===== config.mk =====
export PLATFORM = ihp-sg13g2
export DESIGN_NAME = intr_ctrl
export DESIGN_NICKNAME = d
export VERILOG_FILES = /design/src/rtl/intr_ctrl.sv
export SDC_FILE = /design/constraint.sdc
export NUM_CORES = 1
export LEC_CHECK = 0
export BUFFER_PORTS_ARGS = -buffer_cell sg13g2_buf_2
export CAP_MARGIN = 25
export CORE_MARGIN = 25
export CORE_UTILIZATION = 50
export CTS_CLUSTER_SIZE = 7
export DETAILED_ROUTE_END_ITERATION = 10
export PLACE_DENSITY = 0.76
export SKIP_CTS_REPAIR_TIMING = 1
export SLEW_MARGIN = 25
export SYNTH_ARGS = -nofsm -noshare
export SYNTH_HDL_FRONTEND = slang
export SYNTH_SLANG_ARGS = --single-unit

===== constraint.sdc =====
create_clock -name clk -period 1.4 [get_ports clk]
set_input_delay 0.07 -clock clk [delete_from_list [all_inputs] [get_ports clk]]
set_output_delay 0.07 -clock clk [all_outputs]
set_load 0.05 [all_outputs]

===== src/rtl/intr_ctrl.sv =====
// intr_ctrl -- 8-line interrupt controller feeding the vector table stage.
//
// Captures rising edges on intr_in and holds them as pending. Pending bits
// are set whether or not the line is masked. A fixed-priority arbiter (bit 0
// highest) picks among pending & mask. A req/ack/ret handshake with the CPU
// brackets each service, and nested interrupts are not supported.
//
// Ports:
//   clk         system clock, rising edge
//   reset       asynchronous, active-high reset
//   intr_in     raw interrupt lines (asynchronous levels)
//   mask_we     mask register write strobe
//   mask_in     new mask value, bit=1 enables the line
//   intr_ack    CPU accepted the request (one-cycle pulse)
//   intr_ret    CPU executed return-from-interrupt (one-cycle pulse)
//   intr_req    interrupt request to the CPU (registered)
//   intr_selec  one-hot selected line, 0 when idle (registered)
//   in_service  handler is executing (registered)
//   pending_out pending register, for status read
module intr_ctrl #(
  parameter int N_INTR      = 8,
  parameter int SYNC_STAGES = 2
) (
  input  logic              clk,
  input  logic              reset,
  input  logic [N_INTR-1:0] intr_in,
  input  logic              mask_we,
  input  logic [N_INTR-1:0] mask_in,
  input  logic              intr_ack,
  input  logic              intr_ret,
  output logic              intr_req,
  output logic [N_INTR-1:0] intr_selec,
  output logic              in_service,
  output logic [N_INTR-1:0] pending_out
);

  typedef enum logic [1:0] {
    IDLE,
    REQ,
    SERVICE
  } state_t;

  state_t                             state;
  logic [SYNC_STAGES-1:0][N_INTR-1:0] sync_q;
  logic [N_INTR-1:0]                  prev_q;
  logic [N_INTR-1:0]                  pending_q;
  logic [N_INTR-1:0]                  mask_q;

  logic [N_INTR-1:0] rise;
  logic [N_INTR-1:0] eligible;
  logic [N_INTR-1:0] winner;
  logic [N_INTR-1:0] clr;

  always_comb begin
    rise     = sync_q[SYNC_STAGES-1] & ~prev_q;
    eligible = pending_q & mask_q;
    // Isolate the lowest set bit: bit 0 has the highest priority.
    winner   = eligible & (~eligible + N_INTR'(1));
    clr      = '0;
    if (state == REQ && intr_ack) begin
      clr = intr_selec;
    end
  end

  assign pending_out = pending_q;

  always_ff @(posedge clk or posedge reset) begin
    if (reset) begin
      sync_q     <= '0;
      prev_q     <= '0;
      pending_q  <= '0;
      mask_q     <= '0;
      state      <= IDLE;
      intr_req   <= 1'b0;
      intr_selec <= '0;
      in_service <= 1'b0;
    end else begin
      sync_q[0] <= intr_in;
      for (int unsigned i = 1; i < SYNC_STAGES; i++) begin
        sync_q[i] <= sync_q[i-1];
      end
      prev_q <= sync_q[SYNC_STAGES-1];

      // A new edge on the bit being acknowledged wins over the clear, so
      // that arrival is not lost.
      pending_q <= (pending_q & ~clr) | rise;

      if (mask_we) begin
        mask_q <= mask_in;
      end

      case (state)
        IDLE: begin
          if (eligible != '0) begin
            intr_selec <= winner;
            intr_req   <= 1'b1;
            state      <= REQ;
          end
        end
        REQ: begin
          // Selection is frozen here: neither a higher-priority arrival nor
          // a mask change withdraws the outstanding request.
          if (intr_ack) begin
            intr_req   <= 1'b0;
            in_service <= 1'b1;
            state      <= SERVICE;
          end
        end
        SERVICE: begin
          if (intr_ret) begin
            intr_selec <= '0;
            in_service <= 1'b0;
            state      <= IDLE;
          end
        end
        default: begin
          intr_req   <= 1'b0;
          intr_selec <= '0;
          in_service <= 1'b0;
          state      <= IDLE;
        end
      endcase
    end
  end

endmodule


Word-level counts from Yosys, hierarchy flattened --
Index checks and enable logic that the tools add are counted.
Word-level totals: register bits after elaboration 52, word-level logic and storage cells 47
Operators by class: equal/unequal tests 5, mux-type cells 14, reductions and logical operators 7, add/subtract/negate cells 1, bitwise gates (word level) 11
Operators with widths (count):
- $and A8 B8 Y8 | 4
- $mux W8 | 3
- $not A8 Y8 | 3
- $pmux W8 S3 | 1
- $reduce_and A3 Y1 | 4
- $add A8 B1 Y8 const B | 1
- $or A8 B8 Y8 | 1
- $reduce_bool A8 Y1 | 1
- $mux W2 | 3
- $ne A2 B2 Y1 const B | 3
- $pmux W1 S3 | 2
- $pmux W2 S3 | 1
- $mux W1 | 4
- $not A1 Y1 | 3
- $eq A2 B1 Y1 const B | 1
- $eq A2 B2 Y1 const B | 1
- $logic_not A2 Y1 | 1
- $logic_and A1 B1 Y1 | 1

Depth between registers and ports, before layout --
Gate-level depths: netlist (run 1).
depth after elaboration 6, mapped depth 6, mapped depth without buffers 4

Worst setup path after synthesis (run 1) --
Ideal clock, no wire load.
kind reg2reg, start register pending_q[4], in the netlist pending_out[4], end register intr_selec[0], arrival 891 ps, cell stages (with the launch flop) 7, path slack 382 ps, setup time 127 ps, cell sequence dfrbpq_1 a22oi_1 and2_1 buf_1 nand3_1 buf_4 o21ai_1
On the way: word-level cells in the longest chain between the ends 4
Ends and longest elaborated chain:
- start: declaration | line 46 | logic [N_INTR-1:0] pending_q;
- start signal: assignment | line 86 | pending_q <= (pending_q & ~clr) | rise;
- $and A8 B8 Y8 | line 56 | eligible = pending_q & mask_q;
- $reduce_bool A8 Y1 | line 94 | if (eligible != '0) begin
- $ne A2 B2 Y1 (no source line)
- $reduce_and A3 Y1 (no source line)
- end signal: assignment | line 95 | intr_selec <= winner;
- end: declaration | line 32 | output logic [N_INTR-1:0] intr_selec,
No other way between the ends. A chain may end at the register's enable or synchronous reset.

Worst setup path after layout (run 1) --
start register state[1], end register intr_selec[2]
On the way: word-level cells in the longest chain between the ends 3
Ends and longest elaborated chain:
- start: declaration | line 43 | state_t state;
- start signal: assignment | line 73 | state <= IDLE;
- start signal: assignment | line 97 | state <= REQ;
- start signal: assignment | line 106 | state <= SERVICE;
- $eq A2 B2 Y1 (tied with other cells) | line 92 | case (state)
- $ne A2 B2 Y1 (no source line) or $not A1 Y1 (tied branches)
- $reduce_and A3 Y1 (no source line)
Several ways; a longest one is shown, not always the timed one.

==> results.ini, run 1 <==
[status]
result_of_the_run=complete, no violations

[clock_tree]
cts_root_buf=sg13g2_buf_4
clock_sink_count=52
cts.path.max_buffers=2
clk_pin_slew_ps=50
tritoncts=done
cts_made_buffers=9
cts_max_level=3
clk_latency_ps=230

[final_layout]
multi_input_area_um2=855
area.sequential_um2=2550
final_area_um2=4210
nFillCells=322
post_route_cells_drive_above_1_share=0.235
finalNetCount=240
area.growth.synth_to_final_pct=18.3
antenna_cells=0
final_core_utilization=0.635

[floorplanning]
placeableCoreArea_um2=6630
die_width_um=134
design.die.area_um2=18000
floorplan.die.height_um=134
start_util=0.536
pin_count=39
row_count=21
n_tap_cell=0

[drt]
routedWlPerCell_um=26.5
drt-initial-drc-count=60
num_vias=1334
route.antenna.remaining_nets=0
via_per_inst=6.04
first_pass_drt_iterations=4
detail_route.drc_violations=0
route.final.wire_length_um=5870

[synth]
yosysTopAreaCell=sg13g2_dfrbpq_1
syn-num-nets=178
synth.yosys.warnings=1
post_synthesis_mean_instance_area_um2=22.7
sequential_share_of_the_synthesized_area=0.716
yosysTopAreaCellShare=0.716
synth_area_leaders=sg13g2_dfrbpq_1 72%, sg13g2_o21ai_1 6.1%, sg13g2_mux2_1 4.6%, sg13g2_inv_1 2.9%, sg13g2_a22oi_1 2.4%
synth_cell_type_count=21
postSynthCellCount=157
cell_area_after_technology_mapping_um2=3560
postSynthRegisterBits=52

[worst_setup_path]
crit_cells=4
endpoint=intr_selec[2]$_DFFE_PP0P_
critical_path.slowest_cell=sg13g2_nand3_1
worst-endpoint-arrival_ps=1370
regToRegEndpoint=intr_selec[2]$_DFFE_PP0P_
worst-path-buf-inv=0
rrSetupSlack_ps=120
cpLargestDelayFamily=simple AND/OR/NAND/NOR gates
rr_worst_depth=4
timing.critical_path.to_type=flip-flop
worst_r2r_startpoint=state[1]$_DFFE_PP0P_
setup.worst_path.start_class=flip-flop
crit_path_cell_trace=or2_1 > nor3_2 > nand3_1 > o21ai_1
path_class=reg -> reg
worst_path_largest_cell_delay_ps=320
highest_fanout_seen_on_the_critical_path=8
setup.worst_path.start=state[1]$_DFFE_PP0P_
crit_required_ps=1490

[global_routing]
antenna_found_initial=0
vias_in_the_first_global_route=1386
grt.total_usage=0.0470
grt_overflow=0
grt_max_degree=9
grt_pass1_wl_um=9070

[pwr]
cellPowerDensity_nw_per_um2=831
fin_total_pwr_mw=3.50
vdd.ir_drop.worst_v=0.00402
leakagePower_nw=178

[timing]
worstMarginPinSlew_ps=294
max_freq_mhz=779
worst_slew_margin_rel=0.883
final.period_utilization=0.917
final.setup.tns_ps=0
setup_viols_final=0
final_hold_viol_count=0
unrepaired_setup_endpoints_after_global_routing=false
skew_ps=2.08
fanout_violations=0
period_minus_slack_ps=1280
finalMaxSlewViolations=0
fin_ws_ps=116

[placed_design]
hpwlAfterDp_um=4550
worst_slack_at_placement_ps=140
post_dp_cell_area_um2=3920
io_buffers=38
globalplace.congestion=0.498

[job]
drv.max_cap_violation_count=0

[min_path]
worst_hold_path_type=in -> reg

## flip-flops by register name, summed over array words and instances, names as in the netlist
register     cells
in_service       1
intr_selec       8
pending_out      8
mask_q           8
state            2
prev_q           8
sync_q          16
intr_req         1
## layout make-up
class                   count  area share
clock buffers               9      0.0310
inverters                  19      0.0246
clock inverters             4     0.00517
multi-input cells          81       0.203
flip-flops and latches     52       0.605
repair buffers             56       0.131
## cell usage in the layout, fill, tap and decap left out, types with 3 or more instances in the layout
master                Yosys  layout
sg13g2_buf_1              3       9
sg13g2_o21ai_1           24      24
sg13g2_a22oi_1            8       8
sg13g2_and2_1             7       7
sg13g2_nand4_1            4       4
sg13g2_a21oi_1            3       3
sg13g2_buf_4              2       9
sg13g2_nor2_1             4       4
sg13g2_nand3_1            3       3
sg13g2_inv_1             19      23
sg13g2_mux2_1             9       9
sg13g2_nand2_1           11      11
sg13g2_dlygate4sd3_1      0       8
sg13g2_dfrbpq_1          52      52
sg13g2_buf_2              0      39
## per-layer routing
metal | track usage | wire length (µm)
Metal5 | 0 | 0
Metal4 | 0 | 87
Metal3 | 0.0689 | 2450
Metal2 | 0.125 | 3330
## cell families (layout without fill, tap and decap cells)
logic type,Yosys count,in the layout,share of synthesized area
AND/OR/NAND/NOR,35,35,0.0918
buffers and inverters,24,88,0.0434
AO/OA/AOI/OAI,36,36,0.0969
multiplexers,10,10,0.0515
flip-flops,52,52,0.716
## how the worst min path moves through the flow
stage                     startpoint                    end  cells after the start
after detailed placement  intr_in[7]    sync_q[7]$_DFF_PP0_                      1
after global placement    intr_in[6]    sync_q[6]$_DFF_PP0_                      1
after global routing      mask_in[3]  mask_q[3]$_DFFE_PP0P_                      2
final                     mask_in[5]  mask_q[5]$_DFFE_PP0P_                      2
after floorplan           intr_in[0]    sync_q[0]$_DFF_PP0_                      0
after CTS                 intr_in[7]    sync_q[7]$_DFF_PP0_                      1
## where the power goes
part	switching, mW	internal (mW)
Clock	0.299	0.245
Combinational	0.436	0.230
Sequential	0.0959	2.19
Total	0.831	2.66
## metrics by stage
stage / hold slack (ps) / instances
after floorplan: 102 / 157
after global placement: 161 / 200
after detailed placement: 161 / 200
after CTS: -88.1 / 213
after global routing: 0.400 / 221
final: 27.2 / 221
## Yosys cell counts, drive strengths merged
cell / number
dfrbpq: 52
o21ai: 24
inv: 19
nand2: 11
mux2: 10
a22oi: 8
and2: 8
buf: 5
nand4: 4
nor2: 4
a21oi: 3
nand3: 3
a21o: 1
and3: 1
nand3b: 1
nor3: 1
nor4: 1
or2: 1
Power figures use the tool's default switching activity.
==> run 2: changes to the inputs <==
--- a/config.mk
+++ b/config.mk
@@ -5,6 +5,7 @@
 export SDC_FILE = /design/constraint.sdc
 export NUM_CORES = 1
 export LEC_CHECK = 0
+export ABC_AREA = 1
 export BUFFER_PORTS_ARGS = -buffer_cell sg13g2_buf_2
 export CAP_MARGIN = 25
 export CORE_MARGIN = 25
==> run 2 against run 1 <==
Clock-buffer cell count unchanged. Via count down 5.7%. Clock power about the same. Die area decreased by 1.7%. Sequential power about the same. Fmax grew 7.8%. Flip-flop and latch count stayed put. First-iteration DRC count is 23% lower. Critical path depth rose by 3. Combinational power down 5.1%. Synthesized cell count increased by 0.64%. Sequential share of layout area grew 1.0 points. Critical path type unchanged. Highest routed layer unchanged.
==> results.ini, run 2 <==
[status]
result_of_the_run=complete, no violations  ; unchanged

[timing]
final_hold_viol_count=0  ; unchanged
period_minus_slack_ps=1190  ; was 1280 ps
finalMaxSlewViolations=0  ; unchanged
worstMarginPinSlew_ps=349  ; was 294 ps
final.setup.tns_ps=0  ; unchanged
max_freq_mhz=840  ; was 779 MHz
final.period_utilization=0.851  ; was 0.917
setup_viols_final=0  ; unchanged
worst_slew_margin_rel=0.861  ; was 0.883
fanout_violations=0  ; unchanged
skew_ps=3.67  ; was 2.08 ps
unrepaired_setup_endpoints_after_global_routing=false  ; unchanged

[pwr]
clock_power_share=0.158  ; was 0.156
leakagePower_nw=177  ; was 178 nW
p_int_mw=2.64  ; was 2.66 mW
fin_total_pwr_mw=3.46  ; was 3.50 mW
sw_frac_of_total=0.238  ; about the same
cellPowerDensity_nw_per_um2=837  ; was 831 nW/µm²
p_switching_mw=0.826  ; was 0.831 mW
portion_of_total_power_attributed_to_sequential_cells=0.660  ; was 0.654
vdd.ir_drop.worst_v=0.00571  ; was 0.00402 V
power.share.combinational=0.182  ; was 0.190

[clock_tree]
cts_root_buf=sg13g2_buf_4  ; unchanged
clock_sink_count=52  ; unchanged
clk_pin_slew_ps=50  ; about the same
clk_latency_ps=230  ; about the same
tritoncts=done  ; unchanged
cts_made_buffers=9  ; unchanged
cts_max_level=3  ; unchanged
cts.path.max_buffers=2  ; unchanged

[synth]
synth_compound_gate_area_share=0.0446  ; was 0.0969
synth-simple-area-share=0.129  ; was 0.0918
syn-num-nets=179  ; was 178
synth_area_leaders=sg13g2_dfrbpq_1 74%, sg13g2_nand2_1 6.3%, sg13g2_o21ai_1 4.5%, sg13g2_mux2_1 4.2%, sg13g2_inv_1 3.9%  ; was sg13g2_dfrbpq_1 72%, sg13g2_o21ai_1 6.1%, sg13g2_mux2_1 4.6%, sg13g2_inv_1 2.9%, sg13g2_a22oi_1 2.4%
sequential_share_of_the_synthesized_area=0.737  ; was 0.716
synth-main-ff-cell=sg13g2_dfrbpq_1  ; unchanged
synth_cell_type_count=17  ; was 21
yosysTopAreaCell=sg13g2_dfrbpq_1  ; unchanged
yosys.cell_count.top_type=sg13g2_dfrbpq_1  ; unchanged
post_synth_xor_area_fraction=0  ; unchanged
cell_area_after_technology_mapping_um2=3460  ; was 3560 µm²
yosysTopAreaCellShare=0.737  ; was 0.716
postSynthCellCount=158  ; was 157
synthTopCellsByCount=52 x sg13g2_dfrbpq_1, 30 x sg13g2_nand2_1, 25 x sg13g2_inv_1, 17 x sg13g2_o21ai_1, 8 x sg13g2_mux2_1  ; was 52 x sg13g2_dfrbpq_1, 24 x sg13g2_o21ai_1, 19 x sg13g2_inv_1, 11 x sg13g2_nand2_1, 9 x sg13g2_mux2_1
postSynthRegisterBits=52  ; unchanged
synth.yosys.warnings=1  ; unchanged
yosys-mux-area-fraction=0.0420  ; was 0.0515
main_combinational_cell_family_by_area_after_synthesis=simple AND/OR/NAND/NOR gates  ; was compound AO/OA/AOI/OAI gates
post_synthesis_mean_instance_area_um2=21.9  ; was 22.7 µm²

[worst_setup_path]
rrSetupSlack_ps=210  ; was 120 ps
worst_r2r_startpoint=pending_out[1]$_DFF_PP0_  ; was state[1]$_DFFE_PP0P_
worst-endpoint-arrival_ps=1300  ; was 1370 ps
rr_worst_depth=7  ; was 4
path_class=reg -> reg  ; unchanged
highest_fanout_seen_on_the_critical_path=8  ; unchanged
crit_required_ps=1510  ; was 1490 ps
timing.critical_path.to_type=flip-flop  ; unchanged
regToRegEndpoint=intr_selec[4]$_DFFE_PP0P_  ; was intr_selec[2]$_DFFE_PP0P_
setup.worst_path.start_class=flip-flop  ; unchanged

[floorplanning]
die_width_um=133  ; was 134 µm
floorplan.die.height_um=133  ; was 134 µm
row_count=21  ; unchanged
start_util=0.528  ; was 0.536
placeableCoreArea_um2=6550  ; was 6630 µm²
design.die.area_um2=17700  ; was 18000 µm²
n_tap_cell=0  ; unchanged
pin_count=39  ; unchanged

[placed_design]
hpwlAfterDp_um=4300  ; was 4550 µm
io_buffers=38  ; unchanged
globalplace.congestion=0.502  ; was 0.498

[final_layout]
area.growth.synth_to_final_pct=19.7  ; was 18.3%
register_containing_the_most_flip_flops_in_the_final_layout=sync_q  ; unchanged
commonest_non_fill_non_tap_cells_in_the_layout=52 x sg13g2_dfrbpq_1, 39 x sg13g2_buf_2, 30 x sg13g2_nand2_1  ; was 52 x sg13g2_dfrbpq_1, 39 x sg13g2_buf_2, 24 x sg13g2_o21ai_1
most_common_library_cell_in_the_layout_ignoring_fill_and_taps=sg13g2_dfrbpq_1  ; unchanged
antenna_cells=0  ; unchanged
largest_register_ff_count=16  ; unchanged
finalNetCount=244  ; was 240
post_route_cells_drive_above_1_share=0.244  ; was 0.235

[min_path]
hold_endpoint=mask_q[1]$_DFFE_PP0P_  ; was mask_q[5]$_DFFE_PP0P_
worst_hold_path_type=in -> reg  ; unchanged
worst_hold_launch=mask_in[1]  ; was mask_in[5]
timing.hold.worst_path_depth=2  ; unchanged

[drt]
route.final.wire_length_um=5540  ; was 5870 µm
detail_route.drc_violations=0  ; unchanged
num_vias=1258  ; was 1334
route.antenna.remaining_nets=0  ; unchanged
drt-initial-drc-count=46  ; was 60
routedWlPerCell_um=24.6  ; was 26.5 µm
first_pass_drt_iterations=4  ; unchanged
via_per_inst=5.59  ; was 6.04

[global_routing]
grt_pass1_wl_um=8630  ; was 9070 µm
grt.total_usage=0.0456  ; was 0.0470
grt_overflow=0  ; unchanged
antenna_found_initial=0  ; unchanged
grt_max_degree=9  ; unchanged
vias_in_the_first_global_route=1325  ; was 1386

[job]
drv.max_cap_violation_count=0  ; unchanged

## run 2: cells by family (layout without fill, tap and decap cells)
family	Yosys count	after routing
and+or+nand+nor	53	53
AOI/OAI and AO/OA	17	17
muxes	8	8
buffers and inverters	28	95
DFF	52	52
## run 2: metal layers
layer / track usage / wire length, µm / vias to the layer above
Metal5: 0 / 0 / -
Metal4: 0 / 148 / 0
Metal3: 0.0714 / 2440 / 29
Metal2: 0.116 / 2960 / 552
Metal1: - / - / 677
## run 2: cell type report
type / count / area [µm²]
sequential: 52 / 2550
fill: 318 / 2410
clock inverter: 4 / 21.8
clock buffer: 9 / 131
timing repair buffer: 56 / 550
inverter: 26 / 143
multi-input combinational: 78 / 746
## run 2: metrics by stage
| stage | setup WS, ps | instances | util | hold slack [ps] | area [µm²] |
|---|---|---|---|---|---|
| floorplan | 212 | 158 | - | 102 | 3460 |
| global placement | 377 | 204 | 0.588 | 161 | 3860 |
| detailed placement | 249 | 204 | 0.588 | 161 | 3860 |
| CTS | 234 | 217 | 0.612 | -82.0 | 4010 |
| global route | 80.8 | 225 | 0.632 | 8.40 | 4140 |
| finish | 209 | 225 | 0.632 | 30.7 | 4140 |
## run 2: worst max-delay path by stage
stage,from,slack (ps),to
2_1_floorplan,reset,210,in_service$_DFFE_PP0P_
3_3_place_gp,pending_out[1]$_DFF_PP0_,380,intr_selec[4]$_DFFE_PP0P_
3_5_place_dp,pending_out[0]$_DFF_PP0_,250,intr_selec[0]$_DFFE_PP0P_
4_1_cts,pending_out[1]$_DFF_PP0_,230,intr_selec[4]$_DFFE_PP0P_
5_1_grt,pending_out[1]$_DFF_PP0_,80,intr_selec[4]$_DFFE_PP0P_
6_report,pending_out[1]$_DFF_PP0_,210,intr_selec[4]$_DFFE_PP0P_
## run 2: worst max-delay path, stage by stage, from the launching register on
cell and delay [ps]:
sg13g2_dfrbpq_1 200, sg13g2_nand2_1 70, sg13g2_nand2_1 90, sg13g2_nor3_2 120, sg13g2_nand4_1 200, sg13g2_nand3_1 230
sg13g2_nand2_1 100, sg13g2_nand2_1 50
## run 2: power by group through the flow
stage               clock [mW]  sequential, mW  combinational, mW
global route             0.623            2.30              0.689
floorplan                    0            2.47              0.267
global placement             0            2.30              0.599
detailed placement           0            2.31              0.623
finish                   0.546            2.29              0.632
CTS                      0.560            2.29              0.625
==> run 3: changes to the inputs <==
--- a/config.mk
+++ b/config.mk
@@ -10,6 +10,7 @@
 export CAP_MARGIN = 25
 export CORE_MARGIN = 25
 export CORE_UTILIZATION = 50
+export CTS_BUF_LIST = sg13g2_buf_8
 export CTS_CLUSTER_SIZE = 7
 export DETAILED_ROUTE_END_ITERATION = 10
 export PLACE_DENSITY = 0.76
==> run 3 against run 2 <==
Non-clock buffer count did not move. Critical path depth did not move. First-iteration DRC count fell by 6.5%. Die area did not move. Core utilization rose by 1.2 points. Clock power rose by 50%. Clock skew fell by 1.4 ps. Flip-flop and latch count did not move. Register-to-register slack barely moved. Critical path type unchanged. Largest cell class unchanged.
==> results.ini, run 3 (synthesized netlist as in run 2, its figures left out) <==
[worst_setup_path]
critical_path.slowest_cell=sg13g2_nand3_1  ; unchanged
path_class=reg -> reg  ; unchanged
crit_required_ps=1450  ; was 1510 ps
highest_fanout_seen_on_the_critical_path=8  ; unchanged
worst-endpoint-arrival_ps=1250  ; was 1300 ps
critical_path.most_common_cell=sg13g2_nand2_1  ; unchanged
timing.critical_path.to_type=flip-flop  ; unchanged
setup.worst_path.start_class=flip-flop  ; unchanged
crit_path_cell_trace=nand2_1 > nand2_1 > nor3_2 > nand4_1 > nand3_1 > nand2_1 > nand2_1  ; unchanged
worst_path_largest_cell_delay_ps=230  ; about the same

[timing]
fanout_violations=0  ; unchanged
setup_viols_final=0  ; unchanged
worstMarginPinSlew_ps=351  ; was 349 ps
fin_ws_ps=203  ; was 209 ps
finalMaxSlewViolations=0  ; unchanged
final_hold_viol_count=0  ; unchanged
final.setup.tns_ps=0  ; unchanged
skew_ps=2.24  ; was 3.67 ps
period_minus_slack_ps=1200  ; was 1190 ps
max_freq_mhz=836  ; was 840 MHz
final.period_utilization=0.855  ; was 0.851
unrepaired_setup_endpoints_after_global_routing=false  ; unchanged
worst_slew_margin_rel=0.860  ; was 0.861

[final_layout]
most_common_library_cell_in_the_layout_ignoring_fill_and_taps=sg13g2_dfrbpq_1  ; unchanged
commonest_non_fill_non_tap_cells_in_the_layout=52 x sg13g2_dfrbpq_1, 39 x sg13g2_buf_2, 30 x sg13g2_nand2_1  ; unchanged
post_route_cells_drive_above_1_share=0.244  ; unchanged
antenna_cells=0  ; unchanged
finalNetCount=244  ; unchanged
register_containing_the_most_flip_flops_in_the_final_layout=sync_q  ; unchanged
area.growth.synth_to_final_pct=22.0  ; was 19.7%
largest_register_ff_count=16  ; unchanged

[placed_design]
worst_slack_at_placement_ps=249  ; unchanged
hpwlAfterDp_um=4300  ; unchanged
io_buffers=38  ; unchanged
globalplace.congestion=0.502  ; unchanged

[pwr]
fin_total_pwr_mw=3.75  ; was 3.46 mW
leakagePower_nw=176  ; was 177 nW
vdd.ir_drop.worst_v=0.00719  ; was 0.00571 V
cellPowerDensity_nw_per_um2=888  ; was 837 nW/µm²

[global_routing]
antenna_found_initial=0  ; unchanged
grt.total_usage=0.0453  ; was 0.0456
grt_pass1_wl_um=8620  ; was 8630 µm
grt_max_degree=9  ; unchanged
grt_overflow=0  ; unchanged
vias_in_the_first_global_route=1332  ; was 1325

[drt]
detail_route.drc_violations=0  ; unchanged
route.final.wire_length_um=5540  ; about the same
first_pass_drt_iterations=4  ; unchanged
routedWlPerCell_um=24.6  ; about the same
route.antenna.remaining_nets=0  ; unchanged
drt-initial-drc-count=43  ; was 46
num_vias=1274  ; was 1258
via_per_inst=5.66  ; was 5.59

[floorplanning]
row_count=21  ; unchanged
die_width_um=133  ; unchanged
design.die.area_um2=17700  ; unchanged
placeableCoreArea_um2=6550  ; unchanged
start_util=0.528  ; unchanged
pin_count=39  ; unchanged
n_tap_cell=0  ; unchanged
floorplan.die.height_um=133  ; unchanged

[status]
result_of_the_run=complete, no violations  ; unchanged

[clock_tree]
clock_sink_count=52  ; unchanged
cts_max_level=3  ; unchanged
cts_root_buf=sg13g2_buf_8  ; was sg13g2_buf_4
cts.path.max_buffers=2  ; unchanged
tritoncts=done  ; unchanged
clk_pin_slew_ps=30  ; was 50 ps
cts_made_buffers=9  ; unchanged
clk_latency_ps=170  ; was 230 ps

[job]
drv.max_cap_violation_count=0  ; unchanged

[min_path]
worst_hold_path_type=in -> reg  ; unchanged

## run 3: changes by cell type in the layout (fill, tap and decap cells not counted)
| cell | before | now |
|---|---|---|
| sg13g2_buf_4 | 9 | 0 |
| sg13g2_buf_8 | 0 | 9 |
## run 3: area by class of cell
cell class              instances  area [µm²]
repair buffers                 56         550
flip-flops and latches         52        2550
multi-input cells              78         746
clock inverters                 4        21.8
inverters                      26         143
fillers                       308        2330
clock buffers                   9         212
## run 3: worst paths after layout
kind	start	endpoint	slack, ps	cells after the start
max	pending_out[1]$_DFF_PP0_	intr_selec[4]$_DFFE_PP0P_	200	7
min	mask_in[1]	mask_q[1]$_DFFE_PP0P_	90	2
max reg2reg	pending_out[1]$_DFF_PP0_	intr_selec[4]$_DFFE_PP0P_	200	7
min reg2reg	sync_q[3]$_DFF_PP0_	sync_q[11]$_DFF_PP0_	190	0
max in group asynchronous	reset	intr_selec[7]$_DFFE_PP0P_	770	4
min in group asynchronous	reset	sync_q[5]$_DFF_PP0_	160	2
## run 3: critical path, delay by kind of cell, from the launching register on
| family | cells | cell delay, ps |
|---|---|---|
| flip-flops | 1 | 200 |
| AND/OR/NAND/NOR | 7 | 880 |
## run 3: per-stage QoR
step / hold WS [ps] / util / instance area [µm²] / std cells
global route: 80.2 / 0.644 / 4220 / 225
CTS: -24.6 / 0.624 / 4090 / 217
detailed placement: 161 / 0.588 / 3860 / 204
finish: 90.5 / 0.644 / 4220 / 225
global placement: 161 / 0.588 / 3860 / 204
floorplan: 102 / - / 3460 / 158
## run 3: power by group
part / total, mW / internal, mW / switching [mW]
Combinational: 0.632 / 0.190 / 0.441
Sequential: 2.29 / 2.21 / 0.0844
Clock: 0.821 / 0.481 / 0.340
Total: 3.75 / 2.88 / 0.866
## run 3: per-layer routing
metal,up-vias,routed length (µm),global-route usage,part of all wire
Metal2,573,2980,0.114,0.54
Metal5,-,0,0,0
Metal1,676,-,-,-
Metal3,25,2420,0.0720,0.44
Metal4,0,133,0,0.024
